<file path="config.mk">
export PLATFORM = ihp-sg13g2
export DESIGN_NAME = alu_arbiter_flat
export DESIGN_NICKNAME = d
export VERILOG_FILES = /design/src/rtl/alu_arbiter_if.sv /design/src/rtl/alu_arbiter.sv /design/src/flat_wrapper.sv
export SDC_FILE = /design/constraint.sdc
export NUM_CORES = 1
export LEC_CHECK = 0
export BUFFER_PORTS_ARGS = -buffer_cell sg13g2_buf_2
export CORE_MARGIN = 24
export CORE_UTILIZATION = 38
export DETAILED_ROUTE_END_ITERATION = 6
export GPL_TIMING_DRIVEN = 0
export PLACE_DENSITY = 0.84
export SYNTH_ARGS = -nofsm -noshare
export SYNTH_HDL_FRONTEND = slang
export SYNTH_SLANG_ARGS = --single-unit
</file>
<file path="constraint.sdc">
create_clock -name clk -period 1.8 [get_ports clk]
set_input_delay 0.36 -clock clk [delete_from_list [all_inputs] [get_ports clk]]
set_output_delay 0.36 -clock clk [all_outputs]
set_load 0.03 [all_outputs]
</file>
<file path="src/rtl/alu_arbiter_if.sv">
// -----------------------------------------------------------------------------
// alu_arbiter_if
// Bundle of the request, ALU and response signals around alu_arbiter.
//
// Parameters:
//   NREQ  - number of requesters
//   WIDTH - operand / result width
//   IDW   - requester ID width (2**IDW >= NREQ)
//
// Signal groups:
//   req_*  - per-requester valid/ready handshake, packed operands and op bits
//   alu_*  - operand/control outputs to the shared combinational ALU and
//            its result/overflow inputs
//   rsp_*  - single-entry response register with valid/ready handshake
//
// Modports:
//   master - the arbiter: drives req_ready, alu_* controls and rsp_*
//   slave  - the surroundings: requesters, ALU and response consumer
// -----------------------------------------------------------------------------
interface alu_arbiter_if #(
    parameter int NREQ  = 4,
    parameter int WIDTH = 32,
    parameter int IDW   = 2
) ();

    logic [NREQ-1:0]       req_valid;
    logic [NREQ-1:0]       req_ready;
    logic [NREQ*WIDTH-1:0] req_a;
    logic [NREQ*WIDTH-1:0] req_b;
    logic [NREQ-1:0]       req_sub;
    logic [NREQ-1:0]       req_sign;

    logic [WIDTH-1:0]      alu_a;
    logic [WIDTH-1:0]      alu_b;
    logic                  alu_sub;
    logic                  alu_sign;
    logic [WIDTH-1:0]      alu_p;
    logic                  alu_overflow;

    logic                  rsp_valid;
    logic                  rsp_ready;
    logic [IDW-1:0]        rsp_id;
    logic [WIDTH-1:0]      rsp_p;
    logic                  rsp_ovf;

    modport master (
        input  req_valid, req_a, req_b, req_sub, req_sign,
        input  alu_p, alu_overflow,
        input  rsp_ready,
        output req_ready,
        output alu_a, alu_b, alu_sub, alu_sign,
        output rsp_valid, rsp_id, rsp_p, rsp_ovf
    );

    modport slave (
        output req_valid, req_a, req_b, req_sub, req_sign,
        output alu_p, alu_overflow,
        output rsp_ready,
        input  req_ready,
        input  alu_a, alu_b, alu_sub, alu_sign,
        input  rsp_valid, rsp_id, rsp_p, rsp_ovf
    );

endinterface

</file>
<file path="src/rtl/alu_arbiter.sv">
// -----------------------------------------------------------------------------
// alu_arbiter
// Round-robin arbiter/sequencer sharing one combinational add/subtract ALU
// between NREQ requesters. The granted requester's operands are steered onto
// the ALU; on accept the ALU result and overflow are captured into a
// single-entry response register tagged with the requester index.
//
// Ports:
//   clk    - rising-edge clock
//   rst_n  - asynchronous active-low reset (synchronous release expected)
//   bus    - alu_arbiter_if.master: req_*, alu_*, rsp_* signal groups
//
// Build option:
//   ALU_ARB_SAT_EN - when defined, the captured result saturates whenever the
//                    ALU flags overflow (rsp_ovf still shows the raw flag).
//                    When undefined, the result wraps around unmodified.
// -----------------------------------------------------------------------------
module alu_arbiter #(
    parameter int NREQ  = 4,
    parameter int WIDTH = 32,
    parameter int IDW   = 2
) (
    input  logic               clk,
    input  logic               rst_n,
    alu_arbiter_if.master      bus
);

    typedef enum logic [0:0] {
        ST_EMPTY = 1'b0,
        ST_FULL  = 1'b1
    } state_t;

    state_t           state_r;
    logic [IDW-1:0]   rr_ptr_r;
    logic             rsp_valid_r;
    logic [IDW-1:0]   rsp_id_r;
    logic [WIDTH-1:0] rsp_p_r;
    logic             rsp_ovf_r;

    logic             grant_found_s;
    logic [IDW-1:0]   grant_idx_s;
    logic [NREQ-1:0]  grant_oh_s;
    logic [IDW-1:0]   sel_idx_s;
    logic [NREQ-1:0]  sel_oh_s;
    logic             can_accept_s;
    logic [NREQ-1:0]  req_ready_s;
    logic             accept_s;
    logic [IDW-1:0]   next_rr_s;
    logic [WIDTH-1:0] alu_a_s;
    logic [WIDTH-1:0] alu_b_s;
    logic             alu_sub_s;
    logic             alu_sign_s;
    logic [WIDTH-1:0] cap_p_s;

    // (base + k) modulo NREQ, for base < NREQ and k < NREQ
    function automatic logic [IDW-1:0] wrap_add(input logic [IDW-1:0] base,
                                                input int unsigned    k);
        int unsigned sum;
        sum = 32'(base) + k;
        if (sum >= 32'(NREQ)) begin
            sum = sum - 32'(NREQ);
        end else begin
            sum = sum;
        end
        return IDW'(sum);
    endfunction

`ifdef ALU_ARB_SAT_EN
    // Clamp an overflowed result to the end of the range it ran off
    function automatic logic [WIDTH-1:0] sat_result(input logic [WIDTH-1:0] p,
                                                    input logic             ovf,
                                                    input logic             sub,
                                                    input logic             sign,
                                                    input logic             a_msb);
        logic [WIDTH-1:0] r;
        if (!ovf) begin
            r = p;
        end else if (sign) begin
            // Signed overflow always lands on the side of A's sign
            r = a_msb ? {1'b1, {(WIDTH-1){1'b0}}} : {1'b0, {(WIDTH-1){1'b1}}};
        end else if (sub) begin
            r = {WIDTH{1'b0}};
        end else begin
            r = {WIDTH{1'b1}};
        end
        return r;
    endfunction
`endif

    // Round-robin search: first valid requester at or after rr_ptr, wrapping
    always_comb begin
        grant_found_s = 1'b0;
        grant_idx_s   = rr_ptr_r;
        for (int k = 0; k < NREQ; k++) begin
            if (!grant_found_s && bus.req_valid[wrap_add(rr_ptr_r, k)]) begin
                grant_found_s = 1'b1;
                grant_idx_s   = wrap_add(rr_ptr_r, k);
            end else begin
                grant_found_s = grant_found_s;
            end
        end
    end

    // One-hot decodes of the grant and of the operand-mux select
    always_comb begin
        grant_oh_s = {NREQ{1'b0}};
        sel_oh_s   = {NREQ{1'b0}};
        for (int i = 0; i < NREQ; i++) begin
            grant_oh_s[i] = grant_found_s && (grant_idx_s == IDW'(i));
            sel_oh_s[i]   = (sel_idx_s == IDW'(i));
        end
    end

    // With no grant the ALU simply sees requester rr_ptr (result unused)
    assign sel_idx_s = grant_found_s ? grant_idx_s : rr_ptr_r;

    assign can_accept_s = ~rsp_valid_r | bus.rsp_ready;

    // rst_n gate keeps every req_ready low while reset is held, even though
    // the response register is empty and would otherwise accept
    assign req_ready_s = grant_oh_s & {NREQ{can_accept_s & rst_n}};
    assign accept_s    = |(bus.req_valid & req_ready_s);
    assign next_rr_s   = wrap_add(grant_idx_s, 32'd1);

    // AND-OR operand mux from the selected requester onto the ALU inputs
    always_comb begin
        alu_a_s    = {WIDTH{1'b0}};
        alu_b_s    = {WIDTH{1'b0}};
        alu_sub_s  = 1'b0;
        alu_sign_s = 1'b0;
        for (int i = 0; i < NREQ; i++) begin
            alu_a_s    = alu_a_s | (bus.req_a[i*WIDTH +: WIDTH] & {WIDTH{sel_oh_s[i]}});
            alu_b_s    = alu_b_s | (bus.req_b[i*WIDTH +: WIDTH] & {WIDTH{sel_oh_s[i]}});
            alu_sub_s  = alu_sub_s  | (bus.req_sub[i]  & sel_oh_s[i]);
            alu_sign_s = alu_sign_s | (bus.req_sign[i] & sel_oh_s[i]);
        end
    end

    // Value written into rsp_p on accept
`ifdef ALU_ARB_SAT_EN
    assign cap_p_s = sat_result(bus.alu_p, bus.alu_overflow, alu_sub_s,
                                alu_sign_s, alu_a_s[WIDTH-1]);
`else
    assign cap_p_s = bus.alu_p;
`endif

    // Response FSM: EMPTY/FULL with the response register and rr pointer
    always_ff @(posedge clk or negedge rst_n) begin
        if (!rst_n) begin
            state_r     <= ST_EMPTY;
            rsp_valid_r <= 1'b0;
            rsp_id_r    <= {IDW{1'b0}};
            rsp_p_r     <= {WIDTH{1'b0}};
            rsp_ovf_r   <= 1'b0;
            rr_ptr_r    <= {IDW{1'b0}};
        end else begin
            case (state_r)
                ST_EMPTY: begin
                    if (accept_s) begin
                        state_r     <= ST_FULL;
                        rsp_valid_r <= 1'b1;
                        rsp_id_r    <= grant_idx_s;
                        rsp_p_r     <= cap_p_s;
                        rsp_ovf_r   <= bus.alu_overflow;
                        rr_ptr_r    <= next_rr_s;
                    end else begin
                        state_r     <= ST_EMPTY;
                        rsp_valid_r <= 1'b0;
                    end
                end
                ST_FULL: begin
                    if (accept_s) begin
                        // Drain and reload in the same cycle: stay FULL
                        state_r     <= ST_FULL;
                        rsp_valid_r <= 1'b1;
                        rsp_id_r    <= grant_idx_s;
                        rsp_p_r     <= cap_p_s;
                        rsp_ovf_r   <= bus.alu_overflow;
                        rr_ptr_r    <= next_rr_s;
                    end else if (bus.rsp_ready) begin
                        // Payload fields keep their last values after drain
                        state_r     <= ST_EMPTY;
                        rsp_valid_r <= 1'b0;
                    end else begin
                        state_r     <= ST_FULL;
                        rsp_valid_r <= 1'b1;
                    end
                end
                default: begin
                    state_r     <= ST_EMPTY;
                    rsp_valid_r <= 1'b0;
                end
            endcase
        end
    end

    assign bus.req_ready = req_ready_s;
    assign bus.alu_a     = alu_a_s;
    assign bus.alu_b     = alu_b_s;
    assign bus.alu_sub   = alu_sub_s;
    assign bus.alu_sign  = alu_sign_s;
    assign bus.rsp_valid = rsp_valid_r;
    assign bus.rsp_id    = rsp_id_r;
    assign bus.rsp_p     = rsp_p_r;
    assign bus.rsp_ovf   = rsp_ovf_r;

endmodule

</file>
<file path="src/flat_wrapper.sv">
// flat-port wrapper written by rule: the top's interface ports become plain ports
module alu_arbiter_flat 
#(
    parameter int NREQ  = 4,
    parameter int WIDTH = 32,
    parameter int IDW   = 2
)
  (clk, rst_n, bus_req_valid, bus_req_a, bus_req_b, bus_req_sub, bus_req_sign, bus_alu_p, bus_alu_overflow, bus_rsp_ready, bus_req_ready, bus_alu_a, bus_alu_b, bus_alu_sub, bus_alu_sign, bus_rsp_valid, bus_rsp_id, bus_rsp_p, bus_rsp_ovf);
  alu_arbiter_if #(.NREQ(NREQ), .WIDTH(WIDTH), .IDW(IDW)) bus_i ();
  input  logic clk;
  input  logic rst_n;
  input wire logic [$bits(bus_i.req_valid)-1:0] bus_req_valid;
  input wire logic [$bits(bus_i.req_a)-1:0] bus_req_a;
  input wire logic [$bits(bus_i.req_b)-1:0] bus_req_b;
  input wire logic [$bits(bus_i.req_sub)-1:0] bus_req_sub;
  input wire logic [$bits(bus_i.req_sign)-1:0] bus_req_sign;
  input wire logic [$bits(bus_i.alu_p)-1:0] bus_alu_p;
  input wire logic [$bits(bus_i.alu_overflow)-1:0] bus_alu_overflow;
  input wire logic [$bits(bus_i.rsp_ready)-1:0] bus_rsp_ready;
  output wire logic [$bits(bus_i.req_ready)-1:0] bus_req_ready;
  output wire logic [$bits(bus_i.alu_a)-1:0] bus_alu_a;
  output wire logic [$bits(bus_i.alu_b)-1:0] bus_alu_b;
  output wire logic [$bits(bus_i.alu_sub)-1:0] bus_alu_sub;
  output wire logic [$bits(bus_i.alu_sign)-1:0] bus_alu_sign;
  output wire logic [$bits(bus_i.rsp_valid)-1:0] bus_rsp_valid;
  output wire logic [$bits(bus_i.rsp_id)-1:0] bus_rsp_id;
  output wire logic [$bits(bus_i.rsp_p)-1:0] bus_rsp_p;
  output wire logic [$bits(bus_i.rsp_ovf)-1:0] bus_rsp_ovf;
  assign bus_i.req_valid = bus_req_valid;
  assign bus_i.req_a = bus_req_a;
  assign bus_i.req_b = bus_req_b;
  assign bus_i.req_sub = bus_req_sub;
  assign bus_i.req_sign = bus_req_sign;
  assign bus_i.alu_p = bus_alu_p;
  assign bus_i.alu_overflow = bus_alu_overflow;
  assign bus_i.rsp_ready = bus_rsp_ready;
  assign bus_req_ready = bus_i.req_ready;
  assign bus_alu_a = bus_i.alu_a;
  assign bus_alu_b = bus_i.alu_b;
  assign bus_alu_sub = bus_i.alu_sub;
  assign bus_alu_sign = bus_i.alu_sign;
  assign bus_rsp_valid = bus_i.rsp_valid;
  assign bus_rsp_id = bus_i.rsp_id;
  assign bus_rsp_p = bus_i.rsp_p;
  assign bus_rsp_ovf = bus_i.rsp_ovf;
  alu_arbiter #(.NREQ(NREQ), .WIDTH(WIDTH), .IDW(IDW)) u_core (.clk(clk), .rst_n(rst_n), .bus(bus_i));
endmodule
</file>
# Word-level counts from Yosys, hierarchy flattened
# Cells that the tools add are included.
classes:
  addsub: 9
  magnitude_cmp: 9
  n_eq_ne: 6
  n_mux: 30
  bitwise: 33
  reduce_logical: 13
ops:
  columns: ["cell", "count"]
  rows:
  - ["32-bit AND", 8]
  - ["32-bit bitwise OR", 6]
  - ["32-bit 2-to-1 mux", 1]
  - ["2-bit 2-to-1 mux", 12]
  - ["3-bit >= comparator, second input constant", 4]
  - ["2-bit by 3-bit less-than comparator with 1-bit output, second input constant", 4]
  - ["1-bit 2-to-1 mux", 12]
  - ["2-bit by 1-bit subtractor with 2-bit output, second input constant", 5]
  - ["1-bit AND", 9]
  - ["4-bit AND", 2]
  - ["1-bit binary-select mux with 2-bit select", 4]
  - ["2-bit equality test, second input constant", 4]
  - ["1-bit logical AND", 7]
  - ["1-bit bitwise OR", 7]
  - ["2-bit by 1-bit adder with 3-bit output, second input constant", 2]
  - ["2-bit by 2-bit adder with 3-bit output, second input constant", 2]
  - ["2-bit by 1-bit equality test with 1-bit output, second input constant", 2]
  - ["2-bit zero test", 2]
  - ["4-bit OR reduction", 1]
  - ["2-bit by 3-bit >= comparator with 1-bit output, second input constant", 1]
  - ["1-bit zero test", 3]
  - ["1-bit one-hot mux with 2 select lines", 1]
  - ["1-bit inverter", 1]
totals:
  reg_bits: 38
  output_inout_bits: 106

# Logic depth before layout (Yosys ltp)
# Gate-level depths: netlist of the first run.
depth:
  ltp_word: 21
  depth_mapped: 7

# Least setup slack after synthesis of the first run
# OpenSTA, ideal clock, no wires.
synth_path:
  path_type: "input to output"
  startpoint: "input port bus_req_valid[0]"
  endpoint: "output port bus_alu_a[31]"
  t_arrival_ns: 1.239
  required_ns: 1.440
  setup_slack_ns: 0.201
  stages: 6
  n_path_buf: 2
  path_cell_list: "inv_4 > nand3b_1 > a221oi_1 > buf_8 > buf_16 > mux4_1"
synth_between:
  elab_chain_len: 18
  word_cells_on_any_way: 34
  cone_classes: "eq/ne: 3; mux: 17; bitwise: 7; reduce/logical: 7"
synth_rtl:
  columns: ["element", "line_no", "source"]
  rows:
  - ["from (decl)", "flat_wrapper.sv:12", "input wire logic [$bits(bus_i.req_valid)-1:0] bus_req_valid;"]
  - ["1-bit binary-select mux with 2-bit select", "alu_arbiter.sv:95", "if (!grant_found_s && bus.req_valid[wrap_add(rr_ptr_r, k)]) begin"]
  - ["1-bit 2-to-1 mux (not written as such)", "alu_arbiter.sv:95", null]
  - ["1-bit 2-to-1 mux", "alu_arbiter.sv:95", null]
  - ["1-bit zero test", "alu_arbiter.sv:95", null]
  - ["1-bit logical AND", "alu_arbiter.sv:95", null]
  - ["1-bit 2-to-1 mux", "alu_arbiter.sv:95", null]
  - ["1-bit zero test", "alu_arbiter.sv:95", null]
  - ["1-bit logical AND", "alu_arbiter.sv:95", null]
  - ["1-bit 2-to-1 mux", "alu_arbiter.sv:95", null]
  - ["1-bit zero test", "alu_arbiter.sv:95", null]
  - ["1-bit logical AND", "alu_arbiter.sv:95", null]
  - ["2-bit 2-to-1 mux / 1-bit 2-to-1 mux (equally long branches)", "alu_arbiter.sv:95", null]
  - ["2-bit 2-to-1 mux (*)", "alu_arbiter.sv:115", "assign sel_idx_s = grant_found_s ? grant_idx_s : rr_ptr_r;"]
  - ["2-bit by 1-bit equality test with 1-bit output / 2-bit zero test (equally long branches)", "alu_arbiter.sv:110", "sel_oh_s[i] = (sel_idx_s == IDW'(i));"]
  - ["32-bit AND", "alu_arbiter.sv:132", "alu_a_s = alu_a_s | (bus.req_a[i*WIDTH +: WIDTH] & {WIDTH{sel_oh_s[i]}});"]
  - ["32-bit bitwise OR (2 in a row)", "alu_arbiter.sv:132", null]
  - ["32-bit bitwise OR (*)", "alu_arbiter.sv:132", null]
  - ["to (decl)", "flat_wrapper.sv:21", "output wire logic [$bits(bus_i.alu_a)-1:0] bus_alu_a;"]
# Every way passes the cells marked *; elsewhere a longest branch is shown, timed or not. The select of a mux whose other input is x is not followed.

# Final worst setup path of the first run
layout_path:
  startpoint: "input port bus_req_valid[2]"
  endpoint: "output port bus_alu_a[13]"
# Same word-level chain as after synthesis.

==> flow_summary.json, run 1 <==
{
  "grt_pass1_vias": 4370,
  "hp-class": "flop to flop",
  "ys_types": 23,
  "io_buffers": 409,
  "drive_above_1_share_pct": 70.1,
  "fin_crit_ns": 1.91,
  "cts.path.max_buffers": 2,
  "vias_per_cell": 5.96,
  "die_h_um": 173,
  "gp_congestion": 0.782,
  "root_buffer": "buf_4",
  "swShare_pct": 34.6,
  "finalSetupTns_ns": -3.53,
  "finalSetupViolCount": 61,
  "synth_area_per_cell_um2": 30.1,
  "area_growth_syn_to_layout_pct": 91.1,
  "wl_metal4_mm": 1.41,
  "synth_mux_area_share_pct": 53.1,
  "fin_crit_sh_pct": 106,
  "p_switching_uw": 2530,
  "wl_per_cell_um": 49.1,
  "syn_nets": 500,
  "skew_ns": 0.00352,
  "ys_ff_latch": 38,
  "numCtsBuffers": 9,
  "tap_cells": 0,
  "synth-xor-area-share_pct": 0.246,
  "layout_commonest_cell": "buf_2",
  "max_slew_margin_pct": 90.6,
  "mostFrequentLayoutCells": "buf_2 (344), buf_4 (71), mux4_1 (66)",
  "initial_core_util_pct": 39.2,
  "cts_num_sinks": 38,
  "synth_comb_area_leader": "multiplexers",
  "syn_inst": 196,
  "die_w_um": 173,
  "pwr-share-seq_pct": 18.9,
  "antennaDiodeCount": 0,
  "yosysTopAreaCell": "mux4_1",
  "leakage_uw": 0.373,
  "metal2_length_mm": 16.8,
  "fill_cells": 602,
  "fp-row-count": 32,
  "route.metal3.wl_mm": 14.8,
  "outcome": "finished with violations",
  "powerDensity_nw_per_um2": 647,
  "die_area_um2": 29800,
  "rsz0062_at_grt": "true",
  "synth_top_area_share_pct": 42.6,
  "p_int_uw": 4780,
  "hpwl_mm": 27.8,
  "clockPowerShare_pct": 5.2,
  "layout.cells.non_filler": 673,
  "grt.overflow.total": 0,
  "clock.fmax_mhz": 523,
  "synth-simple-area-share_pct": 3.23,
  "worstRegToRegCells": 12,
  "io-pin-count": 410,
  "arrival_ns": 1.55,
  "drt_first_iter_violations": 261,
  "routed_wl_mm": 33.1,
  "grt_pass1_wl_mm": 42.5,
  "drv_fanout": 0,
  "violations": "setup timing",
  "cp_max_fo": 8,
  "core_area_um2": 15000,
  "setup_ws_ns": -0.111,
  "slew_viol_final": 0,
  "ctsHtreeMaxLevel": 3,
  "num_vias": 4009,
  "path_clk_slew_ns": 0.04,
  "synth_area_um2": 5900,
  "holdWs_ns": 0.283,
  "worstPathRequired_ns": 1.44,
  "clk_latency_ns": 0.22,
  "cp-start-kind": "input pin",
  "vdd_drop_max_mv": 10.7,
  "placed_cell_area_um2": 9790,
  "final_util_pct": 75.0,
  "tightestPinTransition_ns": 0.236,
  "ant_nets": 0,
  "drc": 0,
  "grt_antenna_before_repair": 0,
  "firstDrtPassIters": 4,
  "hold_viol_final": 0,
  "criticalPathCategory": "input pin to output pin",
  "yosysSeqAreaShare_pct": 31.6,
  "synth_compound_area_share_pct": 1.97,
  "ys_warn_count": 1,
  "placed_cells": 630,
  "maxCapViolCount": 0,
  "p_comb_share_pct": 76.0,
  "synth_area_leaders": "mux4_1 (43%), dfrbpq_1 (32%), mux2_1 (10%)",
  "grt_usage_pct": 14.0,
  "worst_hold_path.num_cells": 2,
  "end_kind": "output pin",
  "final_nets": 977,
  "cts_tree": "built",
  "grt_max_degree": 9,
  "final_cell_area_um2": 11300
}
sequential cells by signal, summed over array words and instances, names as in the netlist:
register	flops
u_core.bus.rsp_ovf	1
u_core.bus.rsp_p	32
u_core.state_r	1
u_core.bus.rsp_id	2
u_core.rr_ptr_r	2
metal layers:
metal   up-vias  share of wire, %  track usage, %
Metal1     1882                 -               -
Metal2     1979                51            33.3
Metal3      144                45            22.7
Metal4        4               4.3            1.47
Metal5        -              0.14          0.0603
Yosys cell counts:
cell       n
a21o_1     1
a21oi_1    3
a21oi_2    1
a221oi_1   1
a22oi_1    1
buf_16     7
buf_2      2
buf_4      8
buf_8      5
dfrbpq_1  38
inv_1      1
inv_4      1
mux2_1    34
mux4_1    66
nand2_1    6
nand2b_1   6
nand3b_1   1
nor2_1     2
nor2b_1    2
nor3_1     4
nor4_1     1
o21ai_1    4
xnor2_1    1
cells by family after synthesis:
| logic type | after synthesis |
|---|---|
| AO/OA/AOI/OAI | 11 |
| buffers and inverters | 24 |
| flip-flops | 38 |
| AND/OR/NAND/NOR | 22 |
| XOR/XNOR | 1 |
| multiplexers | 100 |
critical path, cell delays in order:
cell and delay [ns]:
buf_2 0.08, nand3b_1 0.14, a221oi_1 0.25, buf_8 0.17, buf_16 0.09, buf_16 0.08
mux4_1 0.27, buf_8 0.11
per-stage QoR:
stage	setup WS, ns	total power (uW)
floorplan	0.201	4410
global placement	-0.0636	5580
detailed placement	-0.511	5770
CTS	-0.0665	7110
global route	-0.182	7520
finish	-0.111	7300
worst paths after layout:
kind | startpoint | to | slack (ns)
setup / recovery | bus_req_valid[2] | bus_alu_a[13] | -0.11
max in group asynchronous | rst_n | u_core.bus.rsp_p[24] | 1.03
setup reg to reg | u_core.rr_ptr_r[0] | u_core.rr_ptr_r[0] | 0.48
hold reg to reg | u_core.bus.rsp_id[0] | u_core.bus.rsp_id[0] | 0.28
min in group asynchronous | rst_n | u_core.bus.rsp_p[29] | 0.48
hold / removal | u_core.bus.rsp_id[0] | u_core.bus.rsp_id[0] | 0.28
power by group through the flow:
stage          logic, uW  clock network (uW)  registers, uW
3_5_place_dp        4380                   0           1390
3_3_place_gp        4200                   0           1380
2_1_floorplan       2910                   0           1510
4_1_cts             5350                 381           1380
5_1_grt             5710                 417           1390
6_report            5550                 377           1380
area by class of cell:
type                    instances  area (um^2)  share of cell area, %
flip-flops and latches         38         1860                   16.5
clock inverters                 2         10.9                 0.0965
clock buffers                   9          131                   1.16
plain buffers                  22          610                   5.41
repair buffers                466         5160                   45.8
inverters                       2         16.3                  0.145
multi-input cells             134         3490                   30.9
what timing repair did:
item                       CTS  global route
gates resized for setup    132            19
setup endpoints to repair   66            70
hold buffers                 0             0
pin swaps                    5             5
setup buffers               33             3
(Power assumes the default switching activity.)
==> run 2, diff against run 1 <==
--- a/config.mk
+++ b/config.mk
@@ -5,6 +5,7 @@
 export SDC_FILE = /design/constraint.sdc
 export NUM_CORES = 1
 export LEC_CHECK = 0
+export ABC_CLOCK_PERIOD_IN_PS = 1800
 export BUFFER_PORTS_ARGS = -buffer_cell sg13g2_buf_2
 export CORE_MARGIN = 24
 export CORE_UTILIZATION = 38
==> constraint.sdc (replaced) <==
create_clock -name clk -period 1.8 [get_ports clk]
set_input_delay 0.27 -clock clk [delete_from_list [all_inputs] [get_ports clk]]
set_output_delay 0.27 -clock clk [all_outputs]
set_load 0.03 [all_outputs]
==> run 2 against run 1 <==
The run now ends clean. Fmax up 6.3%. Power down 4.9%. Clock skew about the same. Core utilization down 3.1 points. Final area down 4.1%. Largest power group unchanged.
==> flow_summary.json, run 2 (synthesis results as in run 1) <==
{
  "outcome": "finished, final reports clean",
  "core_area_um2": 15000,
  "initial_core_util_pct": 39.2,
  "largest_reg_flops": 32,
  "dp_slack_ns": -0.331,
  "layout_commonest_cell": "buf_2",
  "cts_tree": "built",
  "wl_per_cell_um": 48.0,
  "grt_usage_pct": 13.0,
  "crit_slowest_cell": "mux4_1",
  "io-pin-count": 410,
  "ctsHtreeMaxLevel": 3,
  "vdd_drop_max_mv": 14.2,
  "die_h_um": 173,
  "max_slew_margin_pct": 90.5,
  "finalSetupViolCount": 0,
  "grt.overflow.total": 0,
  "criticalPathCategory": "flop to output pin",
  "grt_max_degree": 9,
  "setup_ws_ns": 0.00207,
  "placed_cell_area_um2": 9790,
  "cp_num_buf_inv": 4,
  "ant_nets": 0,
  "hp-class": "input pin to flop",
  "tightestPinTransition_ns": 0.239,
  "end_kind": "output pin",
  "reg2reg_from": "u_core.rr_ptr_r[0]",
  "cts_num_sinks": 38,
  "cts.path.max_buffers": 2,
  "io_buffers": 409,
  "die_area_um2": 29800,
  "area_growth_syn_to_layout_pct": 83.2,
  "slew_viol_final": 0,
  "drv_fanout": 0,
  "clock.fmax_mhz": 556,
  "numCtsBuffers": 9,
  "worstRegToRegCells": 7,
  "routed_wl_mm": 31.3,
  "grt_pass1_vias": 4141,
  "worstPathRequired_ns": 1.53,
  "worst_path_largest_cell_delay_ns": 0.27,
  "drt_first_iter_violations": 225,
  "num_vias": 3904,
  "grt_antenna_before_repair": 0,
  "cp-start-kind": "flop",
  "gp_congestion": 0.782,
  "cp_max_fo": 8,
  "die_w_um": 173,
  "hold_start": "bus_alu_p[2]",
  "fin_crit_sh_pct": 99.9,
  "hpwl_mm": 27.8,
  "skew_ns": 0.00370,
  "drive_above_1_share_pct": 70.8,
  "leakage_uw": 0.389,
  "min_to": "u_core.bus.rsp_p[2]",
  "crit_chain": "nand2b_1 > o21ai_1 > a221oi_1 > buf_8 > buf_16 > buf_16 > mux4_1 > buf_8",
  "final_util_pct": 71.9,
  "powerDensity_nw_per_um2": 642,
  "final_cell_area_um2": 10800,
  "reg2reg_to": "u_core.rr_ptr_r[1]",
  "p_total_uw": 6940,
  "path_delay_family": "buffers and inverters",
  "mostFrequentLayoutCells": "buf_2 (352), buf_4 (73), mux4_1 (66)",
  "clk_latency_ns": 0.22,
  "hold_viol_final": 0,
  "placed_cells": 630,
  "layout.cells.non_filler": 653,
  "worst_hold_path.num_cells": 2,
  "firstDrtPassIters": 4,
  "rsz0062_at_grt": "true",
  "fin_crit_ns": 1.80,
  "maxCapViolCount": 0,
  "arrival_ns": 1.53,
  "fp-row-count": 32,
  "final_nets": 957,
  "grt_pass1_wl_mm": 39.5,
  "path_clk_slew_ns": 0.04,
  "tap_cells": 0,
  "antennaDiodeCount": 0,
  "root_buffer": "buf_4",
  "vias_per_cell": 5.98,
  "drc": 0,
  "r2r_slack_ns": 0.70
}
## run 2: layer usage
layer   vias up  track usage [%]  routed length (um)
Metal1     1843                -                   -
Metal2     1888             30.4               15400
Metal3      167             22.0               14600
Metal4        6            0.582                1360
Metal5        -                0                  22
## run 2: layout make-up
| class | instances | area [um^2] |
|---|---|---|
| fillers | 643 | 4230 |
| plain buffers | 22 | 570 |
| clock buffers | 9 | 131 |
| multi-input cells | 134 | 3450 |
| flip-flops and latches | 38 | 1860 |
| clock inverters | 2 | 10.9 |
| repair buffers | 446 | 4770 |
| inverters | 2 | 16.3 |
## run 2: worst max-delay path by stage
| stage | start | end | cells after the start |
|---|---|---|---|
| floorplan | bus_req_valid[0] | bus_alu_a[31] | 6 |
| global placement | rst_n | bus_req_ready[0] | 7 |
| detailed placement | bus_req_valid[2] | bus_alu_a[24] | 10 |
| CTS | u_core.rr_ptr_r[1] | bus_alu_a[26] | 9 |
| global route | u_core.rr_ptr_r[0] | bus_alu_a[15] | 8 |
| finish | u_core.rr_ptr_r[0] | bus_alu_b[14] | 8 |
## run 2: per-stage QoR
step | TNS [ns] | hold WS, ns
after floorplan | 0 | 0.315
after global placement | 0 | 0.272
after detailed placement | -11.44 | 0.277
after CTS | 0 | 0.233
after global routing | -2.36 | 0.222
final | 0 | 0.240
## run 2: worst reg2reg max path, stage by stage, from the launching register on
cell and delay (ns):
dfrbpq_2 0.20, nand2b_1 0.09, o21ai_1 0.08, a221oi_1 0.22
buf_8 0.17, buf_16 0.09, xnor2_1 0.06, o21ai_1 0.07
## run 2: repair_timing
| action | CTS | global route |
|---|---|---|
| hold buffers | 0 | 0 |
| gates resized for setup | 46 | 72 |
| setup endpoints to repair | 66 | 62 |
| setup buffers | 3 | 9 |
| pin swaps | 4 | 3 |
## run 2: power breakdown
group | switching (uW) | total (uW) | internal [uW]
sequential | 52.1 | 1380 | 1320
combinational | 2180 | 5190 | 3010
clock | 189 | 376 | 186
total | 2420 | 6940 | 4520
==> run 3, diff against run 2 <==
--- a/config.mk
+++ b/config.mk
@@ -12,6 +12,8 @@
 export DETAILED_ROUTE_END_ITERATION = 6
 export GPL_TIMING_DRIVEN = 0
 export PLACE_DENSITY = 0.84
+export SETUP_SLACK_MARGIN = 0.2
+export SLEW_MARGIN = 10
 export SYNTH_ARGS = -nofsm -noshare
 export SYNTH_HDL_FRONTEND = slang
 export SYNTH_SLANG_ARGS = --single-unit
==> run 3 against run 2 <==
The run now ends with setup timing unresolved. Cell count rose by 3.5%. Sequential power barely moved. Critical path depth rose by 7. Die area did not move. Fmax fell by 3.9%. Global-route usage rose by 1.1 points. Worst setup slack got worse by 0.074 ns. Wire length rose by 6.8%. Clock skew barely moved. Hold slack improved by 0.0015 ns. Sequential share of layout area fell by 1.3 points. Final area rose by 8.0%. Critical path type unchanged. Critical endpoint is now bus_req_ready[3]. Largest cell class unchanged. Largest power group unchanged. Highest routed layer is now Metal4.
==> flow_summary.json, run 3 (synthesis results as in run 1) <==
{
  "outcome": "finished with violations",
  "violations": "setup timing",
  "fp-row-count": 32,
  "grt_usage_pct": 14.1,
  "clk_latency_ns": 0.22,
  "setup_ws_ns": -0.0718,
  "cp-start-kind": "flop",
  "die_w_um": 173,
  "gp_congestion": 0.782,
  "area_growth_syn_to_layout_pct": 97.9,
  "fin_crit_sh_pct": 104,
  "hold_viol_final": 0,
  "core_area_um2": 15000,
  "finalSetupViolCount": 10,
  "antennaDiodeCount": 0,
  "vdd_drop_max_mv": 10.7,
  "routed_wl_mm": 33.5,
  "drive_above_1_share_pct": 70.9,
  "drc": 0,
  "hpwl_mm": 27.8,
  "placed_cells": 630,
  "numCtsBuffers": 9,
  "vias_per_cell": 6.01,
  "layout_commonest_cell": "buf_2",
  "wl_per_cell_um": 49.5,
  "tap_cells": 0,
  "drt_first_iter_violations": 291,
  "ctsHtreeMaxLevel": 3,
  "p_total_uw": 7710,
  "fill_cells": 567,
  "grt_antenna_before_repair": 0,
  "end_kind": "output pin",
  "mostFrequentLayoutCells": "buf_2 (344), mux4_1 (66), buf_4 (60)",
  "grt.overflow.total": 0,
  "hp-class": "input pin to flop",
  "slew_viol_final": 0,
  "drv_fanout": 0,
  "cts.path.max_buffers": 2,
  "io-pin-count": 410,
  "criticalPathCategory": "flop to output pin",
  "num_vias": 4064,
  "largest_reg_flops": 32,
  "leakage_uw": 0.362,
  "initial_core_util_pct": 39.2,
  "root_buffer": "buf_4",
  "holdWs_ns": 0.241,
  "dp_slack_ns": -0.331,
  "ant_nets": 0,
  "firstDrtPassIters": 4,
  "maxCapViolCount": 0,
  "path_clk_slew_ns": 0.04,
  "skew_ns": 0.00379,
  "grt_pass1_vias": 4354,
  "io_buffers": 409,
  "cp_max_fo": 4,
  "max_slew_margin_pct": 90.4,
  "rsz0062_at_grt": "true",
  "grt_max_degree": 9,
  "die_h_um": 173,
  "holdBufCountCts": 0,
  "die_area_um2": 29800,
  "cts_num_sinks": 38,
  "powerDensity_nw_per_um2": 660,
  "arrival_ns": 1.60,
  "clock.fmax_mhz": 534,
  "tightestPinTransition_ns": 0.240,
  "fin_crit_ns": 1.87,
  "worstPathRequired_ns": 1.53,
  "cts_tree": "built",
  "grt_pass1_wl_mm": 42.6,
  "final_nets": 980,
  "layout.cells.non_filler": 676
}
[run 3: per-stage QoR]
stage                     area [um^2]  setup TNS, ns  util [%]
final                           11700         -0.202      77.7
after floorplan                  5900              0         -
after global routing            11700          -3.97      77.7
after detailed placement         9790         -11.44      65.1
after CTS                       11400              0      75.6
after global placement           9610              0      63.9
[run 3: final cells by class]
type	count	area (um^2)	area share, %
clock inverters	2	10.9	0.0932
clock buffers	9	131	1.12
inverters	2	16.3	0.140
flip-flops and latches	38	1860	16.0
plain buffers	22	640	5.48
multi-input cells	134	3500	30.0
repair buffers	469	5510	47.2
[run 3: routing by layer]
| metal | share of wire (%) | GRT usage [%] | routed length (um) |
|---|---|---|---|
| Metal4 | 6.7 | 1.67 | 2230 |
| Metal3 | 45 | 22.6 | 15100 |
| Metal5 | 0 | 0 | 0 |
| Metal2 | 48 | 33.5 | 16100 |
[run 3: worst max-delay path, cell delays in order (launching register included)]
cell and delay [ns]:
dfrbpq_2 0.21, nand2b_2 0.10, o21ai_1 0.08, buf_1 0.08
buf_2 0.07, buf_1 0.06, buf_1 0.06, buf_1 0.07
buf_1 0.07, buf_1 0.06, buf_1 0.06, buf_1 0.07
nand2_2 0.04, nand2_2 0.07, nor3_2 0.15, buf_8 0.12
[run 3: what timing repair did]
action | in CTS | in global routing
pin swaps | 7 | 5
setup buffers | 29 | 6
setup endpoints to repair | 69 | 70
resized for setup | 156 | 25
[run 3: final timing paths]
| check | slack [ns] | to | depth (start not counted) | start |
|---|---|---|---|---|
| worst min register to register | 0.29 | u_core.bus.rsp_id[0] | 2 | u_core.bus.rsp_id[0] |
| worst max register to register | 0.35 | u_core.rr_ptr_r[0] | 15 | u_core.rr_ptr_r[0] |
| max in group asynchronous | 1.02 | u_core.bus.rsp_p[24] | 3 | rst_n |
| worst max-delay path | -0.07 | bus_req_ready[3] | 15 | u_core.rr_ptr_r[0] |
| min in group asynchronous | 0.49 | u_core.bus.rsp_p[29] | 2 | rst_n |
| worst min-delay path | 0.24 | u_core.bus.rsp_p[14] | 2 | bus_alu_p[14] |
[run 3: report_power, final]
| part | total (uW) | switching [uW] | internal (uW) |
|---|---|---|---|
| Combinational | 5950 | 2350 | 3600 |
| Sequential | 1380 | 55.1 | 1320 |
| Clock | 376 | 189 | 186 |
